File: config.mk
export PLATFORM = ihp-sg13g2
export DESIGN_NAME = apb_master
export DESIGN_NICKNAME = d
export VERILOG_FILES = /design/src/rtl/apb_master_pkg.sv /design/src/rtl/apb_master.sv
export SDC_FILE = /design/constraint.sdc
export NUM_CORES = 1
export LEC_CHECK = 0
export BUFFER_PORTS_ARGS = -buffer_cell sg13g2_buf_2
export CAP_MARGIN = 0
export CORE_ASPECT_RATIO = 2
export CORE_MARGIN = 24
export CORE_UTILIZATION = 51
export DETAILED_ROUTE_END_ITERATION = 8
export PLACE_DENSITY = 0.87
export SETUP_SLACK_MARGIN = 0.15
export SLEW_MARGIN = 10
export SYNTH_ARGS = -nofsm -noshare
export SYNTH_HDL_FRONTEND = slang
export SYNTH_SLANG_ARGS = --single-unit
File: constraint.sdc
create_clock -name pclk -period 2.5 [get_ports pclk]
set_input_delay 0.375 -clock pclk [delete_from_list [all_inputs] [get_ports pclk]]
set_output_delay 0.375 -clock pclk [all_outputs]
set_load 0.02 [all_outputs]
File: src/rtl/apb_master_pkg.sv
// Shared types and default widths for the APB initiator.
package apb_master_pkg;

  typedef enum logic [1:0] {
    IDLE   = 2'd0,
    SETUP  = 2'd1,
    ACCESS = 2'd2
  } apb_state_t;

  localparam int APB_ADDR_W = 32;
  localparam int APB_DATA_W = 32;

endpackage

File: src/rtl/apb_master.sv
// APB initiator: one single-word transfer at a time from a valid/ready command port.
// Optional pready wait states with timeout are enabled by defining APB_MASTER_PREADY_EN.
module apb_master
  import apb_master_pkg::*;
#(
  parameter int ADDR_WIDTH = APB_ADDR_W,
  parameter int DATA_WIDTH = APB_DATA_W,
  parameter int TIMEOUT    = 16
) (
  input  logic                  pclk,
  input  logic                  n_rst,
  input  logic                  cmd_valid,
  output logic                  cmd_ready,
  input  logic                  cmd_write,
  input  logic [ADDR_WIDTH-1:0] cmd_addr,
  input  logic [DATA_WIDTH-1:0] cmd_wdata,
  output logic                  rsp_valid,
  output logic [DATA_WIDTH-1:0] rsp_rdata,
  output logic                  rsp_err,
  output logic                  psel,
  output logic                  penable,
  output logic                  pwrite,
  output logic [ADDR_WIDTH-1:0] paddr,
  output logic [DATA_WIDTH-1:0] pdata,
  input  logic [DATA_WIDTH-1:0] prdata,
  input  logic                  pready
);

  apb_state_t state_r;
  logic       accept_s;
  logic       complete_s;
  logic       timeout_s;

`ifdef APB_MASTER_PREADY_EN
  localparam int WAIT_W = $clog2(TIMEOUT + 1);

  logic [WAIT_W-1:0] wait_cnt_r;
  logic              rsp_err_r;

  // Timeout fires on the low-pready ACCESS cycle that brings the wait count to TIMEOUT.
  always_comb begin
    timeout_s = 1'b0;
    if ((state_r == ACCESS) && !pready && (wait_cnt_r == WAIT_W'(TIMEOUT - 1))) begin
      timeout_s = 1'b1;
    end else begin
      timeout_s = 1'b0;
    end
  end

  assign complete_s = (state_r == ACCESS) && (pready || timeout_s);

  // Wait-state counter, restarted for every accepted command.
  always_ff @(posedge pclk or negedge n_rst) begin
    if (!n_rst) begin
      wait_cnt_r <= {WAIT_W{1'b0}};
    end else if (accept_s) begin
      wait_cnt_r <= {WAIT_W{1'b0}};
    end else if ((state_r == ACCESS) && !pready && !timeout_s) begin
      wait_cnt_r <= wait_cnt_r + WAIT_W'(1);
    end else begin
      wait_cnt_r <= wait_cnt_r;
    end
  end

  // Error flag follows each completion; qualified externally by rsp_valid.
  always_ff @(posedge pclk or negedge n_rst) begin
    if (!n_rst) begin
      rsp_err_r <= 1'b0;
    end else if (complete_s) begin
      rsp_err_r <= timeout_s;
    end else begin
      rsp_err_r <= rsp_err_r;
    end
  end

  assign rsp_err = rsp_err_r;
`else
  logic unused_s;

  assign unused_s   = pready & (TIMEOUT > 0);
  assign timeout_s  = 1'b0;
  assign complete_s = (state_r == ACCESS);
  assign rsp_err    = 1'b0;
`endif

  assign cmd_ready = (state_r == IDLE) || complete_s;
  assign accept_s  = cmd_valid && cmd_ready;

  // Transfer FSM with registered APB and response outputs.
  always_ff @(posedge pclk or negedge n_rst) begin
    if (!n_rst) begin
      state_r   <= IDLE;
      psel      <= 1'b0;
      penable   <= 1'b0;
      pwrite    <= 1'b0;
      paddr     <= {ADDR_WIDTH{1'b0}};
      pdata     <= {DATA_WIDTH{1'b0}};
      rsp_valid <= 1'b0;
      rsp_rdata <= {DATA_WIDTH{1'b0}};
    end else begin
      rsp_valid <= 1'b0;
      case (state_r)
        IDLE: begin
          if (accept_s) begin
            state_r <= SETUP;
            psel    <= 1'b1;
            penable <= 1'b0;
            pwrite  <= cmd_write;
            paddr   <= cmd_addr;
            pdata   <= cmd_wdata;
          end else begin
            state_r <= IDLE;
            psel    <= 1'b0;
            penable <= 1'b0;
          end
        end
        SETUP: begin
          state_r <= ACCESS;
          psel    <= 1'b1;
          penable <= 1'b1;
        end
        ACCESS: begin
          if (complete_s) begin
            rsp_valid <= 1'b1;
            // pwrite still names the finishing transfer here; a new accept updates it below.
            if (!pwrite && !timeout_s) begin
              rsp_rdata <= prdata;
            end else begin
              rsp_rdata <= rsp_rdata;
            end
            if (accept_s) begin
              state_r <= SETUP;
              psel    <= 1'b1;
              penable <= 1'b0;
              pwrite  <= cmd_write;
              paddr   <= cmd_addr;
              pdata   <= cmd_wdata;
            end else begin
              state_r <= IDLE;
              psel    <= 1'b0;
              penable <= 1'b0;
            end
          end else begin
            state_r <= ACCESS;
            psel    <= 1'b1;
            penable <= 1'b1;
          end
        end
        default: begin
          state_r <= IDLE;
          psel    <= 1'b0;
          penable <= 1'b0;
        end
      endcase
    end
  end

endmodule

* Word level (Yosys, flattened, before mapping) *
Index checks and enable logic that the tools add are counted.

storage, ports and cells
  bits in registers = 102
  bits of input ports = 101
  word-level logic and storage cells = 23

cells by class
  eq/ne operators = 2
  mux-type cells = 6
  bitwise logic cells = 1
  reductions and logical operators = 6

operators by type and width
  kind                number
  $mux 1              4
  $pmux 2 s2          1
  $reduce_and 2->1    2
  $eq 2x1->1 const B  1
  $eq 2x2->1 const B  1
  $logic_not 2->1     1
  $pmux 1 s2          1
  $reduce_or 2->1     1
  $logic_and 1x1->1   1
  $logic_or 1x1->1    1
  $not 1->1           1

* Longest topological paths before layout *
Gate-level depths: netlist of the first run.

  depth after elaboration = 5
  gate-level depth with buffers = 5
  gate-level depth less buffers = 3

* Worst setup path after synthesis of the first run *
OpenSTA, ideal clock, no wires.

  path kind = input port to flip-flop
  start = input cmd_valid
  end = register paddr[10]
  setup time = 0.122 ns
  data arrival time = 0.881 ns
  data required time = 2.378 ns
  slack = 1.497 ns
  stages on the path = 5
  buffers on the path = 3
  cells stage by stage = nor2b_1 buf_2 buf_8 buf_8 mux2_1

on the way
  word-level cells in the longest chain between the ends = 2

ends and longest elaborated chain
  what                               line               RTL
  from (decl)                        apb_master.sv:12   input logic cmd_valid,
  $logic_and 1x1->1                  apb_master.sv:87   assign accept_s = cmd_valid && cmd_ready;
  $reduce_and 2->1 (no source line)  n/a
  to (signal assigned)               apb_master.sv:96   paddr <= {ADDR_WIDTH{1'b0}};
  to (signal assigned)               apb_master.sv:109  paddr <= cmd_addr;
  to (signal assigned)               apb_master.sv:136  paddr <= cmd_addr;
  to (decl)                          apb_master.sv:23   output logic [ADDR_WIDTH-1:0] paddr,

No other way between the ends.
A chain may end at the register's enable or synchronous reset.

* Worst setup path after layout of the first run *
  start = register state_r[0]
  end = register pdata[19]

on the way
  word-level cells in the longest chain between the ends = 4
  elaborated cells between the ends (all ways) = 6
  classes of those cells = 1 x eq/ne; 5 x reduce/logical

ends and longest elaborated chain
  what                                           line                                                   RTL
  from (decl)                                    apb_master.sv:29                                       apb_state_t state_r;
  from (signal assigned)                         apb_master.sv:92                                       state_r <= IDLE;
  from (signal assigned)                         apb_master.sv:105                                      state_r <= SETUP;
  from (signal assigned)                         apb_master.sv:112                                      state_r <= IDLE;
  $eq 2x2->1 or $logic_not 2->1 (tied branches)  apb_master.sv:82, apb_master.sv:102, apb_master.sv:86
  $logic_or 1x1->1                               apb_master.sv:86                                       assign cmd_ready = (state_r == IDLE) || complete_s;
  $logic_and 1x1->1                              apb_master.sv:87
  $reduce_and 2->1 (no source line) *            n/a
  to (signal assigned)                           apb_master.sv:97                                       pdata <= {DATA_WIDTH{1'b0}};
  to (signal assigned)                           apb_master.sv:110                                      pdata <= cmd_wdata;
  to (signal assigned)                           apb_master.sv:137                                      pdata <= cmd_wdata;
  to (decl)                                      apb_master.sv:24                                       output logic [DATA_WIDTH-1:0] pdata,

Every way passes the cells marked *; elsewhere a longest branch is shown, timed or not.

==> run_results.csv, run 1 <==
group,metric,value,unit
min_path,min_delay_path_depth,2,
synthesis,yosys_warnings,1,
pwr,switching_share,20.0,%
floorplanning,core_area,13500,sq um
synthesis,synth_top_area_cell,"dfrbpq_1",
synthesis,netlist_area,7090,sq um
routing,vias,2462,
timing,fin_crit,1.33,ns
synthesis,yosysTopAreaCellShare,69.8,%
timing,max_freq,750,MHz
synthesis,synth_seq_cells,101,
pwr,power.switching,0.992,mW
finish,nFillCells,532,
grt,grt_overflow,0,
clock_network,cts.path.max_buffers,2,
timing,fanout_violations,1,
pwr,seqPwrFrac,54.6,%
routing,ant_nets,0,
routing,wl,16900,um
timing,fin_skew,0.00353,ns
clock_network,cts_tree,"done",
timing,setup_tns,0,ns
finish,nets,555,
finish,multi_input_area,1810,sq um
routing,drt_pass1_iterations,4,
pwr,pwr-share-clk,28.9,%
placement,gp_congestion,0.587,
worst_setup_path,rr_worst_depth,5,
grt,grt_antenna_before_repair,0,
finish,utilization,71.2,%
synthesis,netlist_instances,218,
pwr,powerDensity,515,nW/um^2
grt,grt_usage,8.21,%
clock_network,postCtsSetupRepairBufs,0,
floorplanning,die_area,28200,sq um
clock_network,cts_resized,0,
worst_setup_path,crit-reg2reg-launch,"state_r[0]",
clock_network,numCtsBuffers,17,
routing,drtIter0Drc,119,
worst_setup_path,worstSetupPathType,"reg2reg",
clock_network,hold_buffers,0,
timing,tightest_slew,0.229,ns
synthesis,ys_top_cells_by_area,"dfrbpq_1 (70%), mux2_1 (25%), buf_16 (1.9%)",
placement,io_buffers,200,
worst_setup_path,endpoint_kind,"flop",
synthesis,yosysSeqAreaShare,69.8,%
finish,final_cell_mix,"buf_2 (201), dfrbpq_1 (101), mux2_1 (97)",
grt,grt_max_degree,17,
clock_network,cts_max_level,4,
routing,wl_per_cell,36.5,um
pwr,p_int,3.96,mW
worst_setup_path,critPathMaxFanout,8,
timing,finalSetupViolCount,0,
job,drv_cap,0,
routing,vias_per_cell,5.32,
clock_network,clk_pin_slew_worst_paths,0.03,ns
pwr,share_comb_of_total_power,16.4,%
grt,grt_first_pass_wirelength,23700,um
min_path,hold_end,"pdata[20]",
floorplanning,fp.dieH,215,um
timing,finalHoldViolCount,0,
clock_network,clock-sinks,101,
finish,area_growth,35.7,%
floorplanning,rows,43,
synthesis,synth_cell_type_count,13,
min_path,min_path_type,"in2reg",
status,status,"complete, but fails checks",
routing,drc,0,
timing,fin_crit_sh,53.4,%
floorplanning,initial_core_util,52.5,%
status,failed_checks,"fanout limit",
clock_network,root_buffer,"buf_8",
pwr,p_leak,337,nW
synthesis,synth_area_per_cell,32.5,sq um
finish,drive_gt1_share,47.5,%
grt,grt_pass1_vias,2710,
worst_setup_path,startpoint_type,"flop",
synthesis,syn-num-nets,319,
floorplanning,ioPinCount,203,
finish,diodes,0,
pwr,peakVddDrop,0.00608,V
floorplanning,die_width,131,um
worst_setup_path,timing.rr.end,"pdata[19]",
floorplanning,num_tap_cells,0,
worst_setup_path,worst_ep_required_time,2.68,ns
timing,max_slew_margin,90.9,%
worst_setup_path,crit_arrival,1.51,ns
timing,slew_violations,0,
min_path,holdCritStartpoint,"cmd_wdata[20]",
clock_network,clk_latency,0.30,ns
finish,layout_commonest_cell,"buf_2",
worst_setup_path,reg2reg_slack,1.17,ns
placement,dp_hpwl,14400,um
timing,grt_setup_unrepaired,"false",
finish,register_area,4950,sq um
final cells by class:
class	count	area share, %
Sequential cell	101	51.5
Timing Repair Buffer	230	21.2
Multi-Input combinational cell	102	18.8
Clock buffer	17	7.79
Clock inverter	11	0.623
Tie cell	1	0.0755
Inverter	1	0.0566
cells in the mapped netlist (all sizes together):
master    n
nor2b     3
inv       1
or2       1
nor2      1
buf      13
tielo     1
mux2     97
dfrbpq  101
cells by family after synthesis:
logic type             after synthesis  share of synthesized area [%]
other                                1                          0.102
DFF                                101                           69.8
and+or+nand+nor                      5                          0.717
buffers and inverters               14                           4.51
muxes                               97                           24.8
worst max-delay path by stage:
stage	depth (start not counted)	from	to	slack, ns
after global placement	6	cmd_valid	pdata[14]	0.94
after global routing	5	state_r[0]	pdata[17]	1.06
after detailed placement	6	cmd_valid	pdata[19]	0.90
after floorplan	5	cmd_valid	paddr[10]	1.50
after CTS	5	state_r[0]	pdata[19]	1.16
final	5	state_r[0]	pdata[19]	1.17
registers in the layout (all words and copies together), names as in the netlist:
signal	cells
paddr	32
pdata	32
penable	1
psel	1
pwrite	1
rsp_rdata	32
rsp_valid	1
state_r	1
power by group through the flow:
stage               sequential, mW  clock [mW]  combinational, mW
floorplan                     2.89           0              0.242
CTS                           2.71        1.45              0.823
global route                  2.73        1.51              0.859
detailed placement            2.72           0              0.820
finish                        2.70        1.43              0.814
global placement              2.71           0              0.804
stage by stage:
stage | power, mW | std cells | worst slack (ns) | hold WS (ns) | instance area [sq um]
2_1_floorplan | 3.13 | 218 | 1.50 | 0.252 | 7090
3_3_place_gp | 3.51 | 435 | 0.937 | 0.262 | 8810
3_5_place_dp | 3.54 | 435 | 0.897 | 0.274 | 8810
4_1_cts | 4.99 | 463 | 1.16 | 0.247 | 9610
5_1_grt | 5.10 | 463 | 1.06 | 0.239 | 9610
6_report | 4.95 | 463 | 1.17 | 0.268 | 9610
metal layers:
| metal | global-route usage [%] | up-vias | wire length, um |
|---|---|---|---|
| Metal5 | 0 | - | 0 |
| Metal4 | 0 | 0 | 70 |
| Metal3 | 11.3 | 16 | 6650 |
| Metal2 | 23.0 | 1113 | 10200 |
| Metal1 | - | 1333 | - |
worst max-delay path: stages (launching register included):
cell	delay (ns)
dfrbpq_1	0.19
nor2b_1	0.19
buf_1	0.22
buf_1	0.17
buf_1	0.24
mux2_1	0.21
(Power assumes the default switching activity.)
==> run 2: changes to the inputs <==
CORE_UTILIZATION = 47   (was 51)
PLACE_DENSITY = 0.81   (was 0.87)
clock period = 1.3 ns   (was 2.5 ns; I/O delays follow)
==> run 2 against run 1 <==
The flow still finishes with violations (fanout limit). Routed wire length increased by 3.1%. Hold slack got worse by 0.18 ns. Non-clock buffer count increased by 5. Largest cell class unchanged.
==> run_results.csv, run 2 (synthesis results as in run 1) <==
group,metric,value,unit
worst_setup_path,crit_slowest_cell,"nor2b_2",
timing,max_slew_margin,90.9,%
grt,grt_pass1_vias,2849,
pwr,peakVddDrop,0.0104,V
clock_network,clock-sinks,101,
worst_setup_path,worst_ep_required_time,1.47,ns
worst_setup_path,reg2reg_slack,0.25,ns
placement,gp_congestion,0.612,
floorplanning,die_area,29900,sq um
timing,fin_crit,1.05,ns
timing,finalSetupViolCount,0,
min_path,holdCritStartpoint,"prdata[9]",
grt,grt_overflow,0,
worst_setup_path,timing.rr.end,"rsp_rdata[2]",
worst_setup_path,critPathCapture,"rsp_rdata[2]",
finish,area_growth,36.6,%
routing,wl_metal4,220,um
floorplanning,rows,45,
finish,reg.largest.list,"paddr: 32 flops, pdata: 32 flops, rsp_rdata: 32 flops",
timing,grt_setup_unrepaired,"false",
finish,final_cell_mix,"buf_2 (214), dfrbpq_1 (101), mux2_1 (97)",
routing,wl,17400,um
pwr,share_comb_of_total_power,16.6,%
timing,setup_tns,0,ns
floorplanning,ioPinCount,203,
worst_setup_path,startpoint_type,"flop",
routing,drc,0,
timing,worst_slack,0.249,ns
worst_setup_path,critPathMaxFanout,8,
pwr,power,9.53,mW
routing,wl_metal2,10100,um
worst_setup_path,rr_worst_depth,4,
pwr,power.switching,1.92,mW
clock_network,cts_resized,0,
worst_setup_path,crit_arrival,1.22,ns
timing,tightest_slew,0.228,ns
worst_setup_path,critical_path.max_stage_delay,0.22,ns
timing,hold_slack,0.0873,ns
grt,grt_first_pass_wirelength,24400,um
pwr,pwr-share-clk,28.9,%
routing,drtIter0Drc,162,
timing,fanout_violations,1,
timing,slew_violations,0,
routing,drt_pass1_iterations,4,
pwr,p_int,7.62,mW
worst_setup_path,path_cells,"nor2b_2 > nor2b_2 > buf_2 > mux2_1",
worst_setup_path,endpoint_kind,"flop",
pwr,p_leak,401,nW
clock_network,numCtsBuffers,17,
floorplanning,fp.dieH,222,um
clock_network,clk_pin_slew_worst_paths,0.03,ns
finish,utilization,65.9,%
grt,grt_max_degree,17,
timing,fin_skew,0.00415,ns
worst_setup_path,cp_common_cell,"nor2b_2",
routing,ant_nets,0,
grt,grt_usage,8.09,%
clock_network,cts_tree,"done",
timing,fin_crit_sh,80.9,%
placement,io_buffers,200,
finish,nets,560,
clock_network,clk_latency,0.29,ns
routing,vias,2547,
finish,layout_commonest_cell,"buf_2",
routing,vias_per_cell,5.44,
min_path,min_path_type,"in2reg",
clock_network,cts_max_level,4,
pwr,powerDensity,985,nW/um^2
timing,finalHoldViolCount,0,
pwr,switching_share,20.1,%
floorplanning,num_tap_cells,0,
finish,drive_gt1_share,50.0,%
status,failed_checks,"fanout limit",
grt,grt_antenna_before_repair,0,
finish,nFillCells,658,
routing,wl_metal3,7070,um
placement,post-place-ws,0.167,ns
floorplanning,die_width,135,um
finish,diodes,0,
pwr,seqPwrFrac,54.6,%
placement,dp_hpwl,14700,um
timing,max_freq,951,MHz
floorplanning,initial_core_util,48.2,%
status,status,"complete, but fails checks",
worst_setup_path,worstSetupPathType,"reg2reg",
worst_setup_path,crit-reg2reg-launch,"penable",
routing,wl_per_cell,37.2,um
clock_network,root_buffer,"buf_8",
clock_network,cts.path.max_buffers,2,
floorplanning,core_area,14700,sq um
job,drv_cap,0,
clock_network,hold_buffers,0,
clock_network,postCtsSetupRepairBufs,0,
worst_setup_path,crit_start,"penable",
[run 2: final cells by class]
class / instances / area, sq um / share of cell area, %
repair buffers: 235 / 2100 / 21.7
tie cells: 1 / 7.26 / 0.0750
clock buffers: 17 / 749 / 7.74
multi-input cells: 102 / 1810 / 18.7
flip-flops and latches: 101 / 4950 / 51.1
clock inverters: 11 / 59.9 / 0.618
inverters: 1 / 5.44 / 0.0562
[run 2: power by group through the flow]
| stage | clock network (mW) | logic, mW | registers, mW |
|---|---|---|---|
| 3_3_place_gp | 0 | 1.58 | 5.21 |
| 5_1_grt | 2.92 | 1.68 | 5.26 |
| 6_report | 2.75 | 1.58 | 5.20 |
| 3_5_place_dp | 0 | 1.60 | 5.24 |
| 4_1_cts | 2.80 | 1.62 | 5.21 |
| 2_1_floorplan | 0 | 0.466 | 5.56 |
[run 2: layer usage]
layer	vias up	global-route usage, %	part of all wire (%)
Metal4	0	0.124	1.3
Metal5	-	0	0
Metal1	1342	-	-
Metal2	1186	21.9	58
Metal3	19	11.5	41
[run 2: stage by stage]
| stage | instance area, sq um | instances |
|---|---|---|
| 5_1_grt | 9680 | 468 |
| 3_5_place_dp | 8870 | 440 |
| 4_1_cts | 9680 | 468 |
| 6_report | 9680 | 468 |
| 3_3_place_gp | 8870 | 440 |
| 2_1_floorplan | 7090 | 218 |
[run 2: how the worst min path moves through the flow]
stage | cells past startpoint | slack, ns | endpoint
final | 2 | 0.09 | rsp_rdata[9]
after global routing | 2 | 0.05 | rsp_rdata[9]
after CTS | 2 | 0.07 | pdata[26]
after detailed placement | 1 | 0.27 | rsp_valid
after global placement | 1 | 0.27 | rsp_valid
after floorplan | 1 | 0.25 | rsp_valid
[run 2: worst max-delay path, delay by kind of cell (launching register included)]
kind / cells / cell delay, ns
AND/OR/NAND/NOR: 2 / 0.34
buffers and inverters: 1 / 0.20
multiplexers: 1 / 0.20
flip-flops: 1 / 0.19
==> run 3: changes to the inputs <==
ABC_AREA = 1   (was unset)
CORE_UTILIZATION = 44   (was 47)
PLACE_DENSITY = 0.78   (was 0.81)
clock period = 0.96 ns   (was 1.3 ns; I/O delays follow)
==> run 3 against run 2 <==
The run still ends with fanout limit unresolved. Hold slack worse by 0.065 ns. Core utilization down 0.14 points. First-iteration DRC count up 48%. Routed wire length up 14%. Area after synthesis up 9.9%. Via count up 46%. Critical path depth up 2. Sequential cell count unchanged. Cell area up 18%. Fmax up 27%. Register-to-register slack worse by 0.12 ns.
==> run_results.csv, run 3 <==
group,metric,value,unit
status,status,"complete, but fails checks",
status,failed_checks,"fanout limit",
grt,grt_pass1_vias,3675,
worst_setup_path,critical_path_buf_inv_count,3,
routing,drc,0,
timing,max_freq,1210,MHz
timing,fin_crit,0.827,ns
timing,finalSetupViolCount,0,
finish,multi_input_area,1930,sq um
floorplanning,fp.dieH,236,um
min_path,min_path_type,"in2reg",
finish,area_growth,46.4,%
grt,grt_antenna_before_repair,0,
job,drv_cap,0,
timing,fin_crit_sh,86.1,%
worst_setup_path,path_delay_family,"simple AND/OR/NAND/NOR gates",
clock_network,numCtsBuffers,17,
floorplanning,die_area,33500,sq um
clock_network,clk_latency,0.29,ns
floorplanning,num_tap_cells,0,
finish,layout_commonest_cell,"buf_2",
routing,wl,19900,um
clock_network,cts_max_level,4,
pwr,powerDensity,1160,nW/um^2
floorplanning,die_width,142,um
grt,grt_first_pass_wirelength,27800,um
worst_setup_path,path_cells,"inv_2 > nor2_2 > buf_8 > buf_8 > nand3_1 > nand2_1",
timing,max_slew_margin,91.8,%
synthesis,synth_area_per_cell,18.2,sq um
routing,wl_metal3,8590,um
worst_setup_path,worstSetupPathType,"reg2reg",
timing,slew_violations,0,
synthesis,syn-num-nets,528,
synthesis,netlist_instances,427,
grt,grt_max_degree,17,
finish,drive_gt1_share,41.8,%
timing,fin_skew,0.00417,ns
placement,io_buffers,200,
synthesis,synth_seq_cells,101,
finish,nFillCells,810,
floorplanning,core_area,17300,sq um
clock_network,cts_tree,"done",
synthesis,synth_top_area_cell,"dfrbpq_1",
synthesis,synth_most_common_cell,"nand2_1",
placement,dp_hpwl,15900,um
worst_setup_path,critPathMaxFanout,8,
finish,nets,796,
synthesis,netlist_area,7780,sq um
clock_network,root_buffer,"buf_8",
routing,drtIter0Drc,240,
synthesis,ys_top_cells_by_area,"dfrbpq_1 (64%), nand2_1 (12%), o21ai_1 (7.6%)",
synthesis,synth_common_cells,"nand2_1 (128), dfrbpq_1 (101), inv_1 (66), o21ai_1 (65), nand3_1 (33)",
synthesis,synth-main-ff-cell,"dfrbpq_1",
timing,grt_setup_unrepaired,"true",
finish,reg.largest.list,"paddr: 32 flops, pdata: 32 flops, rsp_rdata: 32 flops",
grt,grt_usage,7.86,%
floorplanning,ioPinCount,203,
clock_network,clk_pin_slew_worst_paths,0.03,ns
routing,wl_per_cell,28.3,um
clock_network,clock-sinks,101,
synthesis,yosysSeqAreaShare,63.6,%
clock_network,cts.path.max_buffers,2,
routing,drt_pass1_iterations,4,
worst_setup_path,crit_arrival,1.00,ns
pwr,peakVddDrop,0.0236,V
grt,grt_overflow,0,
worst_setup_path,critical_path.max_stage_delay,0.20,ns
worst_setup_path,crit_slowest_cell,"dfrbpq_2",
finish,final_cell_mix,"buf_2 (210), nand2_1 (112), dfrbpq_1 (99)",
routing,wl_metal2,10800,um
synthesis,yosys_warnings,1,
timing,fanout_violations,1,
timing,setup_tns,0,ns
finish,register_area,4950,sq um
routing,ant_nets,0,
finish,utilization,65.7,%
worst_setup_path,startpoint_type,"flop",
pwr,p_leak,484,nW
finish,diodes,0,
timing,finalHoldViolCount,0,
timing,tightest_slew,0.207,ns
floorplanning,rows,49,
placement,gp_congestion,0.610,
worst_setup_path,endpoint_kind,"flop",
floorplanning,initial_core_util,44.9,%
worst_setup_path,worst_ep_required_time,1.13,ns
routing,vias,3724,
synthesis,yosysTopAreaCellShare,63.6,%
synthesis,synth_cell_type_count,17,
worst_setup_path,cp_common_cell,"buf_8",
routing,vias_per_cell,5.29,
routing,wl_metal4,558,um
[run 3: cell types whose count changed in the layout (fill, tap and decap cells not counted), sizes merged]
cell / delta
a21oi: +1
buf: +38
dlygate4sd3: +2
inv: +67
mux2: -97
nand2: +129
nand3: +33
nor2: +2
nor2b: -3
o21ai: +65
or2: -1
[run 3: tightest hold or removal path, stage by stage]
cell and delay [ns]:
buf_2 0.06, inv_1 0.03, o21ai_1 0.05
[run 3: repair_timing]
item                                    in CTS  in global routing
hold buffers                                 0                  2
resized for setup                           36                 62
endpoints found under the hold margin        0                  2
endpoints found under the setup margin      89                 85
pin swaps                                   10                 24
setup buffers                                8                  7
[run 3: cells by family after synthesis]
kind of cell	count (synthesis)	synth area share (%)
AO/OA/AOI/OAI	66	7.69
buffers and inverters	94	12.4
flip-flops	101	63.6
other	1	0.0932
AND/OR/NAND/NOR	165	16.2
[run 3: where the power goes]
part / internal (mW) / switching, mW
combinational: 1.06 / 1.32
sequential: 6.74 / 0.303
clock: 2.53 / 1.24
[run 3: per-layer routing]
layer / track usage (%) / share of wire, %
Metal2: 20.4 / 54
Metal3: 11.8 / 43
Metal4: 0.153 / 2.8
Metal5: 0 / 0
[run 3: cell type report]
| class | count | share of cell area [%] |
|---|---|---|
| Multi-Input combinational cell | 231 | 16.9 |
| Tie cell | 1 | 0.0637 |
| Sequential cell | 101 | 43.4 |
| Clock buffer | 17 | 6.58 |
| Timing Repair Buffer | 275 | 29.1 |
| Clock inverter | 11 | 0.525 |
| Inverter | 68 | 3.33 |
[run 3: worst paths after layout]
| path | depth (start not counted) | startpoint | slack (ns) | to |
|---|---|---|---|---|
| min reg2reg | 2 | rsp_rdata[0] | 0.28 | rsp_rdata[0] |
| min in group asynchronous | 1 | n_rst | 0.12 | rsp_rdata[29] |
| min | 3 | cmd_addr[22] | 0.02 | paddr[22] |
| max in group asynchronous | 3 | n_rst | 0.51 | pdata[12] |
| max reg2reg | 6 | penable | 0.13 | rsp_rdata[2] |
| max | 6 | penable | 0.13 | rsp_rdata[2] |
[run 3: through the flow]
| step | total power [mW] | area, sq um | instances | hold slack [ns] | worst slack (ns) |
|---|---|---|---|---|---|
| after floorplan | 8.08 | 7780 | 427 | 0.241 | 0.169 |
| after global placement | 9.07 | 9600 | 659 | 0.274 | 0.0715 |
| after detailed placement | 9.16 | 9600 | 659 | 0.276 | 0.0142 |
| after CTS | 13.0 | 10700 | 695 | 0.00198 | 0.138 |
| after global routing | 13.7 | 11400 | 704 | 0.00117 | 0.0926 |
| final | 13.2 | 11400 | 704 | 0.0221 | 0.133 |
